$ cat src/rtl/uart_echo_pkg.sv
// Shared encodings for the UART echo core: transmit modes, FSM states, ASCII constants.
package uart_echo_pkg;

  localparam logic [1:0] MODE_ECHO  = 2'b00;
  localparam logic [1:0] MODE_UPPER = 2'b01;
  localparam logic [1:0] MODE_CRLF  = 2'b10;
  localparam logic [1:0] MODE_SINK  = 2'b11;

  typedef enum logic [1:0] {
    ST_IDLE,
    ST_LAUNCH,
    ST_WAIT_BUSY,
    ST_WAIT_DONE
  } state_t;

  localparam logic [7:0] ASCII_CR   = 8'h0D;
  localparam logic [7:0] ASCII_LF   = 8'h0A;
  localparam logic [7:0] ASCII_LC_A = 8'h61;
  localparam logic [7:0] ASCII_LC_Z = 8'h7A;
  localparam logic [7:0] CASE_OFS   = 8'h20;

endpackage

$ cat src/rtl/sync_fifo.sv
// Single-clock FIFO with extra-MSB pointers and a registered occupancy count.
module sync_fifo #(
  parameter int DATA_W     = 8,
  parameter int DEPTH_LOG2 = 4
) (
  input  logic                  clk,
  input  logic                  rst_n,
  input  logic                  push,
  input  logic                  pop,
  input  logic [DATA_W-1:0]     wr_data,
  output logic [DATA_W-1:0]     rd_data,
  output logic [DEPTH_LOG2:0]   level,
  output logic                  full,
  output logic                  empty
);

  localparam int DEPTH = 2 ** DEPTH_LOG2;

  logic [DATA_W-1:0]   mem [DEPTH];
  logic [DEPTH_LOG2:0] wr_ptr;
  logic [DEPTH_LOG2:0] rd_ptr;
  logic                do_push;
  logic                do_pop;

  // Same index with differing MSB means the writer has lapped the reader.
  assign full    = (wr_ptr[DEPTH_LOG2] != rd_ptr[DEPTH_LOG2]) &&
                   (wr_ptr[DEPTH_LOG2-1:0] == rd_ptr[DEPTH_LOG2-1:0]);
  assign empty   = (wr_ptr == rd_ptr);
  assign do_push = push && !full;
  assign do_pop  = pop && !empty;
  assign rd_data = mem[rd_ptr[DEPTH_LOG2-1:0]];

  always_ff @(posedge clk) begin
    if (!rst_n) begin
      wr_ptr <= '0;
      rd_ptr <= '0;
      level  <= '0;
    end else begin
      if (do_push) wr_ptr <= wr_ptr + 1'b1;
      if (do_pop)  rd_ptr <= rd_ptr + 1'b1;
      case ({do_push, do_pop})
        2'b10:   level <= level + 1'b1;
        2'b01:   level <= level - 1'b1;
        default: level <= level;
      endcase
    end
  end

  always_ff @(posedge clk) begin
    if (do_push) mem[wr_ptr[DEPTH_LOG2-1:0]] <= wr_data;
  end

endmodule

$ cat src/rtl/uart_echo_engine.sv
// Byte echo core between uart_rx and uart_tx: FIFO, per-mode transform, launch FSM, status.
//   state        | meaning
//   ST_IDLE      | pop head when FIFO non-empty and tx idle (sink mode just discards)
//   ST_LAUNCH    | tx_valid high for this one cycle
//   ST_WAIT_BUSY | wait for uart_tx to assert busy
//   ST_WAIT_DONE | wait for busy to drop, then send a pending LF or go idle
module uart_echo_engine
  import uart_echo_pkg::*;
#(
  parameter int DATA_W     = 8,
  parameter int DEPTH_LOG2 = 4,
  parameter int LED_W      = 6,
  parameter int CNT_W      = 8
) (
  input  logic                  clk,
  input  logic                  rst_n,
  input  logic [DATA_W-1:0]     rx_data,
  input  logic                  rx_valid,
  output logic [DATA_W-1:0]     tx_data,
  output logic                  tx_valid,
  input  logic                  tx_busy,
  input  logic [1:0]            mode,
  input  logic                  clr_status,
  output logic [LED_W-1:0]      led,
  output logic [DEPTH_LOG2:0]   fifo_level,
  output logic                  overflow,
  output logic [CNT_W-1:0]      drop_cnt
);

  state_t            state, state_nx;
  logic [DATA_W-1:0] head;
  logic [DATA_W-1:0] xf_data;
  logic [DATA_W-1:0] tx_data_nx;
  logic              xf_lf;
  logic              tx_valid_nx;
  logic              pending_lf, pending_lf_nx;
  logic              full, empty;
  logic              push, pop, drop;

  assign push = rx_valid && !full;
  assign drop = rx_valid && full;
  assign pop  = (state == ST_IDLE) && !empty && !tx_busy;

  sync_fifo #(
    .DATA_W     (DATA_W),
    .DEPTH_LOG2 (DEPTH_LOG2)
  ) u_fifo (
    .clk     (clk),
    .rst_n   (rst_n),
    .push    (push),
    .pop     (pop),
    .wr_data (rx_data),
    .rd_data (head),
    .level   (fifo_level),
    .full    (full),
    .empty   (empty)
  );

  // Character transforms only make sense for 8-bit bytes; wider words pass through.
  always_comb begin
    xf_data = head;
    xf_lf   = 1'b0;
    if (DATA_W == 8) begin
      if (mode == MODE_UPPER && head >= DATA_W'(ASCII_LC_A) && head <= DATA_W'(ASCII_LC_Z))
        xf_data = head - DATA_W'(CASE_OFS);
      if (mode == MODE_CRLF && head == DATA_W'(ASCII_CR))
        xf_lf = 1'b1;
    end
  end

  always_comb begin
    state_nx      = state;
    tx_data_nx    = tx_data;
    tx_valid_nx   = 1'b0;
    pending_lf_nx = pending_lf;
    case (state)
      ST_IDLE: begin
        if (pop && mode != MODE_SINK) begin
          tx_data_nx    = xf_data;
          tx_valid_nx   = 1'b1;
          pending_lf_nx = xf_lf;
          state_nx      = ST_LAUNCH;
        end
      end
      ST_LAUNCH:    state_nx = ST_WAIT_BUSY;
      ST_WAIT_BUSY: if (tx_busy) state_nx = ST_WAIT_DONE;
      ST_WAIT_DONE: begin
        if (!tx_busy) begin
          if (pending_lf) begin
            pending_lf_nx = 1'b0;
            tx_data_nx    = DATA_W'(ASCII_LF);
            tx_valid_nx   = 1'b1;
            state_nx      = ST_LAUNCH;
          end else begin
            state_nx = ST_IDLE;
          end
        end
      end
      default: state_nx = ST_IDLE;
    endcase
  end

  always_ff @(posedge clk) begin
    if (!rst_n) begin
      state      <= ST_IDLE;
      tx_data    <= '0;
      tx_valid   <= 1'b0;
      pending_lf <= 1'b0;
    end else begin
      state      <= state_nx;
      tx_data    <= tx_data_nx;
      tx_valid   <= tx_valid_nx;
      pending_lf <= pending_lf_nx;
    end
  end

  // A clear coinciding with a drop still counts that drop.
  always_ff @(posedge clk) begin
    if (!rst_n) begin
      led      <= '1;
      overflow <= 1'b0;
      drop_cnt <= '0;
    end else begin
      if (rx_valid) led <= ~rx_data[LED_W-1:0];
      if (clr_status) begin
        overflow <= 1'b0;
        drop_cnt <= drop ? CNT_W'(1) : '0;
      end else if (drop) begin
        overflow <= 1'b1;
        if (drop_cnt != '1) drop_cnt <= drop_cnt + 1'b1;
      end
    end
  end

endmodule

$ cat config.mk
export PLATFORM = asap7
export DESIGN_NAME = uart_echo_engine
export DESIGN_NICKNAME = d
export VERILOG_FILES = /design/src/rtl/uart_echo_pkg.sv /design/src/rtl/sync_fifo.sv /design/src/rtl/uart_echo_engine.sv
export SDC_FILE = /design/constraint.sdc
export NUM_CORES = 1
export LEC_CHECK = 0
export BUFFER_PORTS_ARGS = -buffer_cell BUFx4_ASAP7_75t_R
export CAP_MARGIN = 10
export CORE_MARGIN = 2
export CORE_UTILIZATION = 56
export CORNER = WC
export CTS_CLUSTER_SIZE = 10
export DETAILED_ROUTE_END_ITERATION = 16
export HOLD_SLACK_MARGIN = 8.0
export PLACE_DENSITY = 0.79
export REMOVE_ABC_BUFFERS = 1
export SYNTH_ARGS = -nofsm -noshare
export SYNTH_HDL_FRONTEND = slang
export SYNTH_HIERARCHICAL = 1
export SYNTH_MINIMUM_KEEP_SIZE = 0
export SYNTH_SLANG_ARGS = --single-unit
export TNS_END_PERCENT = 5
$ cat constraint.sdc
# times in ps, capacitances in fF
create_clock -name clk -period 690 [get_ports clk]
set_input_delay 138 -clock clk [delete_from_list [all_inputs] [get_ports clk]]
set_output_delay 138 -clock clk [all_outputs]
set_load 10 [all_outputs]
======== Word-level counts from Yosys, hierarchy flattened ========
Memories as Yosys holds them, arrays and structs flattened. A register that Yosys moved wholly into a read port is not among the register bits.
Index checks and enable logic that the tools add are counted.
operators by class
  add/subtract/negate cells ............... 6
  $lt $le $gt $ge ......................... 2
  eq/ne operators ......................... 17
  multiplexer cells ....................... 27
  bitwise logic cells ..................... 2
  reductions and logical operators ........ 24
operators by type and width
  operator                                                                              number
  8-bit two-way mux                                                                     7
  8-bit case mux with 2 select lines                                                    1
  5-bit by 1-bit adder with 5-bit output (second input constant)                        3
  1-bit logical AND                                                                     11
  1-bit two-way mux                                                                     10
  5-bit case mux with 2 select lines                                                    1
  8-bit by 1-bit adder with 8-bit output (second input constant)                        1
  2-bit equality test (second input constant)                                           4
  8-bit by 4-bit equality test with 1-bit output (second input constant)                1
  8-bit by 7-bit greater-or-equal comparator with 1-bit output (second input constant)  1
  8-bit by 7-bit <= comparator with 1-bit output (second input constant)                1
  4-bit two-way mux                                                                     2
  2-bit inequality test (second input constant)                                         4
  8-bit inequality test (second input constant)                                         1
  2-bit case mux with 4 select lines                                                    1
  2-bit nonzero test                                                                    4
  8-bit by 6-bit subtractor with 8-bit output (second input constant)                   1
  2-bit by 1-bit equality test with 1-bit output (second input constant)                3
  2-bit two-way mux                                                                     3
  6-bit inverter                                                                        1
  3-bit AND reduction                                                                   2
  5-bit equality test                                                                   1
  5-bit by 1-bit subtractor with 5-bit output (second input constant)                   1
  4-bit equality test                                                                   1
  9 further kinds                                                                       12
word-level totals
  bits in registers ....................... 42
  memory bits (writable) .................. 128
  output and inout bits ................... 29
  word-level logic and storage cells ...... 89
  memories kept ........................... 1
memory list
  memory      words  bits a word  rd ports  clocked after Yosys merged registers in  wr ports  RTL line         RTL
  u_fifo.mem  16     8            1         1                                        1         sync_fifo.sv:19  logic [DATA_W-1:0] mem [DEPTH];

======== Logic depth before layout (Yosys ltp) ========
Gate-level depths: netlist of the first run.
  depth in word-level cells ............... 7
  gate-level depth with buffers ........... 17

======== Hierarchy ========
Netlist of the first run, hierarchy kept.
modules (own cells, without submodules)
  module            times used  cells an instance  area each (µm²)  seq. area each (µm²)
  sync_fifo         1           834                105.093          42.865
  uart_echo_engine  1           170                20.164           7.873

======== Least setup slack after synthesis of the first run ========
OpenSTA, ideal clock, no wires.
  kind .................................... reg2reg
  start ................................... register u_fifo.wr_ptr[3]
  end ..................................... register u_fifo.level[3]
  arrival ................................. 790.6 ps
  required time ........................... 661.4 ps
  setup slack ............................. -129.2 ps
  cell stages (with the launch flop) ...... 18
  path buffers ............................ 3
  path through ............................ DFFHQNx1 -> BUFx6f -> XOR2x2 -> OR5x1 -> BUFx6f -> INVx1 -> NOR2x1 -> BUFx2 -> NAND2x1 -> AND3x1 -> FAx1 -> INVx1 -> FAx1 -> NAND2x1 -> OR2x2 -> AO21x1 -> AND4x1 -> AO21x1
between the ends
  longest elaborated chain between the ends .. 7
  elaborated cells between the ends (all ways) .. 14
ends and longest elaborated chain
  what                                                                                   RTL line                RTL
  start: declaration                                                                     sync_fifo.sv:20         logic [DEPTH_LOG2:0] wr_ptr;
  start signal: assignment                                                               sync_fifo.sv:39         if (do_push) wr_ptr <= wr_ptr + 1'b1;
  4-bit equality test *                                                                  sync_fifo.sv:27         (wr_ptr[DEPTH_LOG2-1:0] == rd_ptr[DEPTH_LOG2-1:0]);
  1-bit logical AND *                                                                    sync_fifo.sv:26         assign full = (wr_ptr[DEPTH_LOG2] != rd_ptr[DEPTH_LOG2]) &&
  via full                                                                               uart_echo_engine.sv:37  logic full, empty;
  1-bit logical NOT *                                                                    uart_echo_engine.sv:40  assign push = rx_valid && !full;
  1-bit logical AND *                                                                    uart_echo_engine.sv:40
  via push                                                                               uart_echo_engine.sv:38  logic push, pop, drop;
  1-bit logical AND *                                                                    sync_fifo.sv:29         assign do_push = push && !full;
  2-bit by 1-bit equality test with 1-bit output or 2-bit equality test (tied branches)  sync_fifo.sv:41         case ({do_push, do_pop})
  5-bit case mux with 2 select lines or 2-bit nonzero test (tied branches)               n/a
  end signal: assignment                                                                 sync_fifo.sv:42         2'b10: level <= level + 1'b1;
  end signal: assignment                                                                 sync_fifo.sv:43         2'b01: level <= level - 1'b1;
  end signal: assignment                                                                 sync_fifo.sv:44         default: level <= level;
  end: declaration                                                                       sync_fifo.sv:12         output logic [DEPTH_LOG2:0] level,
Mark *: on every way through the listed nets, which the timed path passes. The rest lies on a longest branch.
A chain may end at the register's enable or synchronous reset.

======== Final worst setup path of the first run ========
  start ................................... register u_fifo.wr_ptr[0]
  end ..................................... register u_fifo.level[3]
Same word-level chain as after synthesis.

==> results of run 1 <==
cell type report:
class | count | area [µm²]
clock buffer | 22 | 5.55
clock inverter | 10 | 2.90
fill | 1055 | 80.5
inverter | 111 | 4.91
multi-input combinational | 637 | 62.1
sequential | 174 | 50.8
tap | 108 | 3.15
timing repair buffer | 73 | 6.68
final timing paths:
kind                endpoint  cells after the start
max          u_fifo/level[3]                     14
min                   led[2]                      2
max reg2reg  u_fifo/level[3]                     14
min reg2reg           led[2]                      2
cells in the final DEF (no fill, tap or decap), types with 5 or more instances in the layout:
| cell type | netlist | routed |
|---|---|---|
| OR2x2 | 15 | 15 |
| OR4x1 | 8 | 8 |
| BUFx2 | 42 | 25 |
| OAI21x1 | 14 | 14 |
| NAND2x1 | 72 | 72 |
| BUFx4 | 0 | 44 |
| XOR2x2 | 5 | 5 |
| BUFx24 | 0 | 5 |
| NOR2x1 | 142 | 142 |
| AND3x1 | 27 | 27 |
| INVx1 | 109 | 107 |
| AND4x1 | 11 | 11 |
| OR3x1 | 24 | 24 |
| OR5x1 | 5 | 5 |
| XNOR2x2 | 10 | 10 |
| DFFHQNx1 | 174 | 172 |
| AO21x2 | 8 | 8 |
| AND2x2 | 24 | 24 |
| BUFx10 | 0 | 16 |
| OA21x2 | 25 | 25 |
| OA211x2 | 67 | 67 |
| AO21x1 | 159 | 159 |
flip-flops by register name (all words and copies together) (netlist names), named ones only:
name,cells
u_fifo/mem,128
drop_cnt,8
tx_data,8
led,6
u_fifo/level,5
u_fifo/rd_ptr,5
u_fifo/wr_ptr,5
state,2
overflow,1
pending_lf,1
tx_valid,1
timing repair:
| action | 4_1_cts | 5_1_grt |
|---|---|---|
| setup endpoints to repair | 0 | 1 |
| resized for setup | 0 | 1 |
| hold buffers | 0 | 0 |
kinds of logic (layout without fill, tap and decap cells):
group | Yosys count | after routing | synth area share
xor+xnor | 16 | 16 | 0.0206
buf+inv | 193 | 216 | 0.0993
simple gates | 339 | 339 | 0.250
fa+ha+maj | 2 | 2 | 0.00326
compound gates | 280 | 280 | 0.222
flops | 174 | 174 | 0.405
metrics by stage:
step	setup WS [ps]	total power (µW)
floorplan	-442	450
global placement	38.5	472
detailed placement	28.0	473
CTS	29.2	717
global route	5.04	734
finish	37.9	716
routing by layer:
metal | global-route usage | wire length, µm
M7 | 0 | 0
M6 | 0 | 0
M5 | 0.0175 | 37
M4 | 0.0135 | 162
M3 | 0.157 | 1140
M2 | 0.180 | 952
report_power, final:
part / total [µW] / switching (µW) / internal, µW
clock: 249 / 102 / 147
sequential: 313 / 23.6 / 289
combinational: 153 / 70.2 / 81.9
total: 716 / 196 / 518
==> results.md, run 1 <==
- Synthesis-stage register bit count: 174
- Post-synth top flop: DFFHQNx1
- Rows: 54
- Pre-Repair DR Iteration Count: 4
- Cell count after placement: 1103
- Area leader, netlist: DFFHQNx1
- Buffer and inverter count on the worst path: 2
- Maximum fanout along the worst path: 3
- Reg clk slew, reported paths: 27 ps
- Top cells by area, synth: DFFHQNx1, AO21x1, NOR2x1
- Async SR Flop Fraction: 0
- Post-synthesis cell count: 1004
- Syn avg cell area: 0.125 µm²
- Initial Util: 0.579
- Htree depth: 4
- CTS Buffer Depth: 2
- Crit start category: flip-flop
- Max-cap viol count: 0
- Finish-stage setup viols: 0
- Nets: just over 1000
- Final min period: 652 ps
- Vias per std cell: 7.10
- Drt drc: 0
- Count leader, synth: DFFHQNx1
- Power density cells: 5260 nW/µm²
- Critical Path Slowest Stage Cell: OR5x1
- Warnings, synthesis: 33
- Worst-skew pair later-pin latency: between 100 and 150 ps
- Unrepaired setup endpoints after global routing: false
- Setup TNS Final: 0 ps
- Worst path cell trace: XOR2x2 > OR5x1 > INVx2 > NOR2x1 > NAND2x1 > AND3x1 > FAx1 > INVx1 > FAx1 > NAND2x1 > OR2x2 > AO21x1 > AND4x1 > AO21x1
- Die area: around 360 µm²
- Post-CTS setup buffer count: 0
- GP Congestion: 0.567
- Design area: ~140 µm²
- Flop-to-flop setup slack: 38 ps
- Synth top cells by count: DFFHQNx1, AO21x1, NOR2x1, INVx1, NAND2x1
- I/O Pins: 44
- Finished Layout Cells: approximately 1100
- Unique masters post-synth: 34
- GRT Total Usage: 0.0761
- Total grt overflow: 0
- Total CTS buffers: 17
- Clock sink count: 174
- Synthesized cell area: between 100 and 150 µm²
- Max-slew headroom: 0.219
- Hpwl dp: 1530 µm
- Antenna viol nets, final: 0
- Final hold violation count: 0
- Fin. max-slew vios: 0
- Worst-Margin Slew: 250 ps
- Final hold slack: 76.0 ps
- Vias post-DR: 8064
- Die width: ~19 µm
- Ant diodes: 0
- Area grow syn2layout: 8.63%
- Die H: 19.0 µm
- Worst vdd ir: about 2300 µV
- WL/cell: between 2 and 2.5 µm
- Core Region: around 220 µm²
- Vias in the first global route: 7299
- First-pass GRT wire length: ~3600 µm
- Final cycle utilization of the critical path: 0.945
- Iter 0 DRT Violations: 184
- Clk Tree Root Cell: BUFx4
- Clock Skews: 8.82 ps
- Drt total wl: 2290 µm
- I/O Buffers: 43
- WS Path Type: reg -> reg
- Layout Utilization: 0.628
- Max stage delay on crit path: between 80 and 90 ps
- Worst R2R Start: u_fifo/wr_ptr[0]
- Leakage: 1.71 µW
- Outcome: complete, no violations
- Post-synthesis sequential area ratio: 0.405
- Pin count of the biggest net entering global routing: 49
- Hold wc startpoint: rst_n
- Share of the synthesized area in the top cell type: 0.405
- CP arrival: ~760 ps
- Fmax: 1530 MHz
- Critical path startpoint: u_fifo/wr_ptr[0]
- Post-DP Area: 128 µm²
- Share of layout cells above drive strength 1: 0.265
- Worst path top cell family by delay: simple AND/OR/NAND/NOR gates
- CP endpoint kind: flip-flop
- CTS tree: built
- Required time worst endpoint: approximately 790 ps
- Hold Path Class: in -> reg
Note: power is estimated with default switching activity, not from simulation.
==> run 2, diff against run 1 <==
--- a/config.mk
+++ b/config.mk
@@ -6,14 +6,17 @@
 export NUM_CORES = 1
 export LEC_CHECK = 0
 export BUFFER_PORTS_ARGS = -buffer_cell BUFx4_ASAP7_75t_R
-export CAP_MARGIN = 10
+export CAP_MARGIN = 30
+export CELL_PAD_IN_SITES_DETAIL_PLACEMENT = 1
+export CELL_PAD_IN_SITES_GLOBAL_PLACEMENT = 1
 export CORE_MARGIN = 2
-export CORE_UTILIZATION = 56
+export CORE_UTILIZATION = 46
 export CORNER = WC
+export CTS_BUF_LIST = BUFx4_ASAP7_75t_R
 export CTS_CLUSTER_SIZE = 10
 export DETAILED_ROUTE_END_ITERATION = 16
 export HOLD_SLACK_MARGIN = 8.0
-export PLACE_DENSITY = 0.79
+export PLACE_DENSITY_LB_ADDON = 0.1
 export REMOVE_ABC_BUFFERS = 1
 export SYNTH_ARGS = -nofsm -noshare
 export SYNTH_HDL_FRONTEND = slang
==> results.md, run 2 (same netlist as run 1, synthesis figures left out) <==
- Vias in the first global route: around 7400
- I/O Pins: 44
- Cell count after placement: 1118
- M4 wire length: 122 µm
- Design area: roughly 130 µm²
- Hold wc startpoint: rst_n
- Worst-skew pair later-pin latency: 115 ps
- Ant diodes: 0
- WL/cell: between 2 and 2.5 µm
- Flop-to-flop setup slack: slightly below 30 ps
- Total grt overflow: 0
- Rows: 60
- M2 WL: 1170 µm
- Pre-Repair DR Iteration Count: 3
- Htree depth: 4
- Final cycle utilization of the critical path: 0.957
- Max-cap viol count: 0
- Maximum fanout along the worst path: 3
- Die H: 20.5 µm
- Final hold violation count: 0
- Iter 0 DRT Violations: 189
- Finished Layout Cells: 1147
- Buffer and inverter count on the worst path: 2
- Final worst slack: a little under 30 ps
- Worst R2R Start: u_fifo/rd_ptr[3]
- Hold depth: 2
- Filler Cell Count: 1802
- Power density cells: 4500 nW/µm²
- WS Path Type: reg -> reg
- Total CTS buffers: 17
- Drt total wl: approximately 2500 µm
- Critical Path Slowest Stage Cell: DFFHQNx1
- Routed wl M3: 1170 µm
- Max reg flops: between 100 and 150
- Fmax: 1510 MHz
- Leakage: 1.62 µW
- Max-slew headroom: 0.235
- Outcome: complete, no violations
- Commonest non-fill, non-tap cell in the layout: DFFHQNx1
- Hold Path Class: in -> reg
- Reg clk slew, reported paths: 44 ps
- GRT Total Usage: 0.0715
- CP arrival: around 760 ps
- Die area: between 400 and 500 µm²
- Final min period: 660 ps
- Layout Utilization: 0.493
- Worst vdd ir: 1570 µV
- Hold Buf Count CTS: 0
- Clock sink count: 174
- Hold path endpoint: led[1]
- Die width: 20.5 µm
- Core Region: 266 µm²
- Commonest non-fill, non-tap cells in the layout: DFFHQNx1, AO21x1, NOR2x1, INVx1, NAND2x1
- Clock Skews: 11.3 ps
- Area grow syn2layout: 4.71%
- Share of layout cells above drive strength 1: 0.265
- Sequential Area: ~50 µm²
- Worst path top cell family by delay: simple AND/OR/NAND/NOR gates
- Reg2reg end: u_fifo/level[3]
- Hpwl dp: 1680 µm
- Pin count of the biggest net entering global routing: between 40 and 50
- Worst path cell trace: XOR2x2 > OR5x1 > INVx1 > NOR2x1 > NAND2x1 > AND3x2 > FAx1 > INVx1 > FAx1 > NAND2x1 > OR2x2 > AO21x1 > AND4x1 > AO21x1
- Drt drc: 0
- Pre-CTS WS: between 20 and 25 ps
- Fin. max-slew vios: 0
- Finish-stage setup viols: 0
- Max stage delay on crit path: 92 ps
- Vias post-DR: 8039
- CP endpoint kind: flip-flop
- Crit start category: flip-flop
- GP Congestion: 0.543
- Unrepaired setup endpoints after global routing: false
- CTS Buffer Depth: 2
- Worst reg-to-reg path cell count: 14
- Vias per std cell: between 7 and 8
- Clk Tree Root Cell: BUFx4
- Antenna viol nets, final: 0
- First-pass GRT wire length: 3850 µm
- Required time worst endpoint: around 800 ps
- Initial Util: 0.471
- Nets: 1034
- I/O Buffers: 43
- CTS tree: built
- Multi-input gate area: 62.1 µm²
- Worst-Margin Slew: 245 ps
- Post-DP Area: 128 µm²
==> run 2: power breakdown <==
group,internal (µW),switching [µW],total [µW]
sequential,287,23.1,311
clock,42.7,83.3,126
combinational,81.9,70.6,154
==> run 2: layout make-up <==
class,instances,area share
Timing Repair Buffer,76,0.0528
Tap cell,120,0.0267
Clock inverter,11,0.00856
Inverter,111,0.0373
Sequential cell,174,0.387
Multi-Input combinational cell,637,0.473
Clock buffer,18,0.0140
==> run 2: per-layer routing <==
metal | up-vias | GRT usage | part of all wire
M1 | 3328 | - | -
M2 | 4447 | 0.178 | 0.47
M3 | 239 | 0.141 | 0.47
M4 | 25 | 0.0163 | 0.049
M5 | 0 | 0.0119 | 0.011
M6 | 0 | 0 | 0
M7 | - | 0 | 0
==> run 2: how the worst max path moves through the flow <==
stage / start / to / cells past startpoint
final: u_fifo/rd_ptr[3] / u_fifo/level[3] / 14
after global routing: u_fifo/rd_ptr[3] / u_fifo/level[3] / 14
after CTS: u_fifo/rd_ptr[3] / u_fifo/level[3] / 14
after detailed placement: u_fifo/rd_ptr[3] / u_fifo/level[3] / 14
after global placement: u_fifo/rd_ptr[3] / u_fifo/level[3] / 14
after floorplan: flip-flop / pending_lf / 9
==> run 2: stage by stage <==
stage | TNS, ps | power (µW) | hold WS [ps]
2_1_floorplan | -5744 | 450 | 93.1
3_5_place_dp | 0 | 475 | 98.0
4_1_cts | 0 | 594 | 82.4
5_1_grt | 0 | 610 | 75.2
3_3_place_gp | 0 | 474 | 96.6
6_report | 0 | 590 | 84.2
==> run 2: timing repair <==
item,in CTS,in global routing
endpoints found under the hold margin,0,0
endpoints found under the setup margin,0,1
resized for setup,0,1
setup buffers,0,0
==> run 3, diff against run 2 <==
--- a/config.mk
+++ b/config.mk
@@ -9,7 +9,7 @@
 export CAP_MARGIN = 30
 export CELL_PAD_IN_SITES_DETAIL_PLACEMENT = 1
 export CELL_PAD_IN_SITES_GLOBAL_PLACEMENT = 1
-export CORE_MARGIN = 2
+export CORE_MARGIN = 0.75
 export CORE_UTILIZATION = 46
 export CORNER = WC
 export CTS_BUF_LIST = BUFx4_ASAP7_75t_R
==> results.md, run 3 (same netlist as run 1, synthesis figures left out) <==
- Outcome: complete, no violations
- Hold depth: 2
- CP arrival: a little under 800 ps
- Total CTS buffers: 17
- Clk Tree Root Cell: BUFx4
- Finish-stage setup viols: 0
- Drt drc: 0
- Nets: between 1000 and 1500
- Total grt overflow: 0
- Pre-CTS WS: 14.9 ps
- Sequential Area: 50.8 µm²
- Layout Utilization: 0.502
- Htree depth: 4
- Die width: approximately 18 µm
- CTS tree: built
- CTS Buffer Depth: 2
- GRT Total Usage: 0.0931
- Final min period: 675 ps
- Power density cells: 4580 nW/µm²
- Max-slew headroom: 0.192
- Multi-input gate area: 62.1 µm²
- Hold Path Class: in -> reg
- Antenna viol nets, final: 0
- I/O Buffers: 43
- GP Congestion: between 0.5 and 0.6
- Worst R2R Start: u_fifo/wr_ptr[4]
- Design area: 134 µm²
- WL/cell: 2.11 µm
- Clock sink count: about 170
- Final worst slack: 14.7 ps
- Worst vdd ir: about 1800 µV
- Required time worst endpoint: 793 ps
- Drt total wl: 2440 µm
- Final cycle utilization of the critical path: 0.979
- Iter 0 DRT Violations: 203
- Max reg flops: 128
- CP endpoint kind: flip-flop
- Final hold violation count: 0
- Initial Util: 0.469
- Clock Skews: approximately 11 ps
- Vias in the first global route: 7740
- Die area: 324 µm²
- Crit start category: flip-flop
- Worst-Margin Slew: 259 ps
- Ant diodes: 0
- Pre-Repair DR Iteration Count: 4
- Fmax: 1480 MHz
- Rows: 60
- Reg2reg end: u_fifo/level[3]
- Core Region: around 270 µm²
- Hold wc startpoint: rst_n
- WS Path Type: reg -> reg
- Worst reg-to-reg path cell count: 14
- Unrepaired setup endpoints after global routing: true
- First-pass GRT wire length: 3850 µm
- Vias per std cell: 6.96
- Hpwl dp: 1650 µm
- Post-DP Area: 128 µm²
- Max-cap viol count: 0
- Fin. max-slew vios: 0
- Commonest non-fill, non-tap cells in the layout: DFFHQNx1, AO21x1, NOR2x1, INVx1, NAND2x1
- Area grow syn2layout: 6.89%
- Filler Cell Count: 1847
- Hold path endpoint: led[3]
- Vias post-DR: around 8000
- I/O Pins: 44
- Die H: 18.0 µm
- Commonest non-fill, non-tap cell in the layout: DFFHQNx1
- Share of layout cells above drive strength 1: 0.271
- Maximum fanout along the worst path: 4
- Pin count of the biggest net entering global routing: 40
- Leakage: between 1.5 and 2 µW
- Worst-skew pair later-pin latency: 119 ps
- Reg clk slew, reported paths: 51 ps
- Flop-to-flop setup slack: 15 ps
==> run 3: cell count changes in the layout (fill, tap and decap cells not counted) <==
cell	previous run	this run
BUFx6f	1	3
BUFx3	1	5
BUFx2	30	31
CKINVDCx6p67	0	3
INVx5	2	1
INVx6	1	3
CKINVDCx10	0	1
CKINVDCx5p33	1	2
INVx4	2	1
CKINVDCx8	0	2
BUFx4	61	60
INVx2	7	4
BUFx5	1	0
==> run 3: worst max-delay path by stage <==
stage	startpoint	to	slack, ps	cells after the start
after floorplan	flip-flop	pending_lf	-442	9
final	u_fifo/wr_ptr[4]	u_fifo/level[3]	15	14
after global placement	u_fifo/rd_ptr[3]	u_fifo/level[3]	29	14
after CTS	u_fifo/rd_ptr[3]	u_fifo/level[3]	9	14
after global routing	u_fifo/wr_ptr[4]	u_fifo/level[3]	-16	14
after detailed placement	u_fifo/rd_ptr[3]	u_fifo/level[3]	15	14
==> run 3: critical path: stages (launching register included) <==
cell	delay, ps
DFFHQNx1	92
XNOR2x2	62
OR5x1	88
INVx1	29
NOR2x1	25
NAND2x1	24
AND3x2	50
FAx1	34
INVx1	32
FAx1	48
NAND2x1	36
OR2x2	35
AO21x1	33
AND4x1	47
AO21x1	25
==> run 3: report_power, final <==
group / internal, µW / switching [µW]
clock network: 48.9 / 99.1
registers: 287 / 23.7
logic: 82.3 / 70.9
==> run 3: area by class of cell <==
class / instances / share of cell area
Inverter: 111 / 0.0366
Sequential cell: 174 / 0.379
Tap cell: 120 / 0.0261
Timing Repair Buffer: 82 / 0.0562
Multi-Input combinational cell: 637 / 0.464
Clock buffer: 17 / 0.0130
Clock inverter: 15 / 0.0250
==> run 3: through the flow <==
step / setup TNS (ps) / hold WS [ps] / power, µW / std cells
floorplan: -5744 / 93.1 / 450 / 922
global placement: 0 / 95.7 / 475 / 1119
detailed placement: 0 / 95.9 / 476 / 1119
CTS: 0 / 76.6 / 616 / 1151
global route: -16.2 / 68.6 / 634 / 1156
finish: 0 / 80.5 / 613 / 1156
==> run 3: what timing repair did <==
item                       CTS  global route
resized for setup            0             1
setup endpoints to repair    0             1
hold buffers                 0             0
setup buffers                0             5
==> run 3: routing by layer <==
metal / routed length [µm] / GRT usage / vias up
M4: 103 / 0.0198 / 34
M5: 32 / 0.0195 / 0
M3: 1200 / 0.191 / 200
M2: 1100 / 0.223 / 4467
M6: 0 / 0 / 0
M7: 0 / 0 / -
M1: - / - / 3343
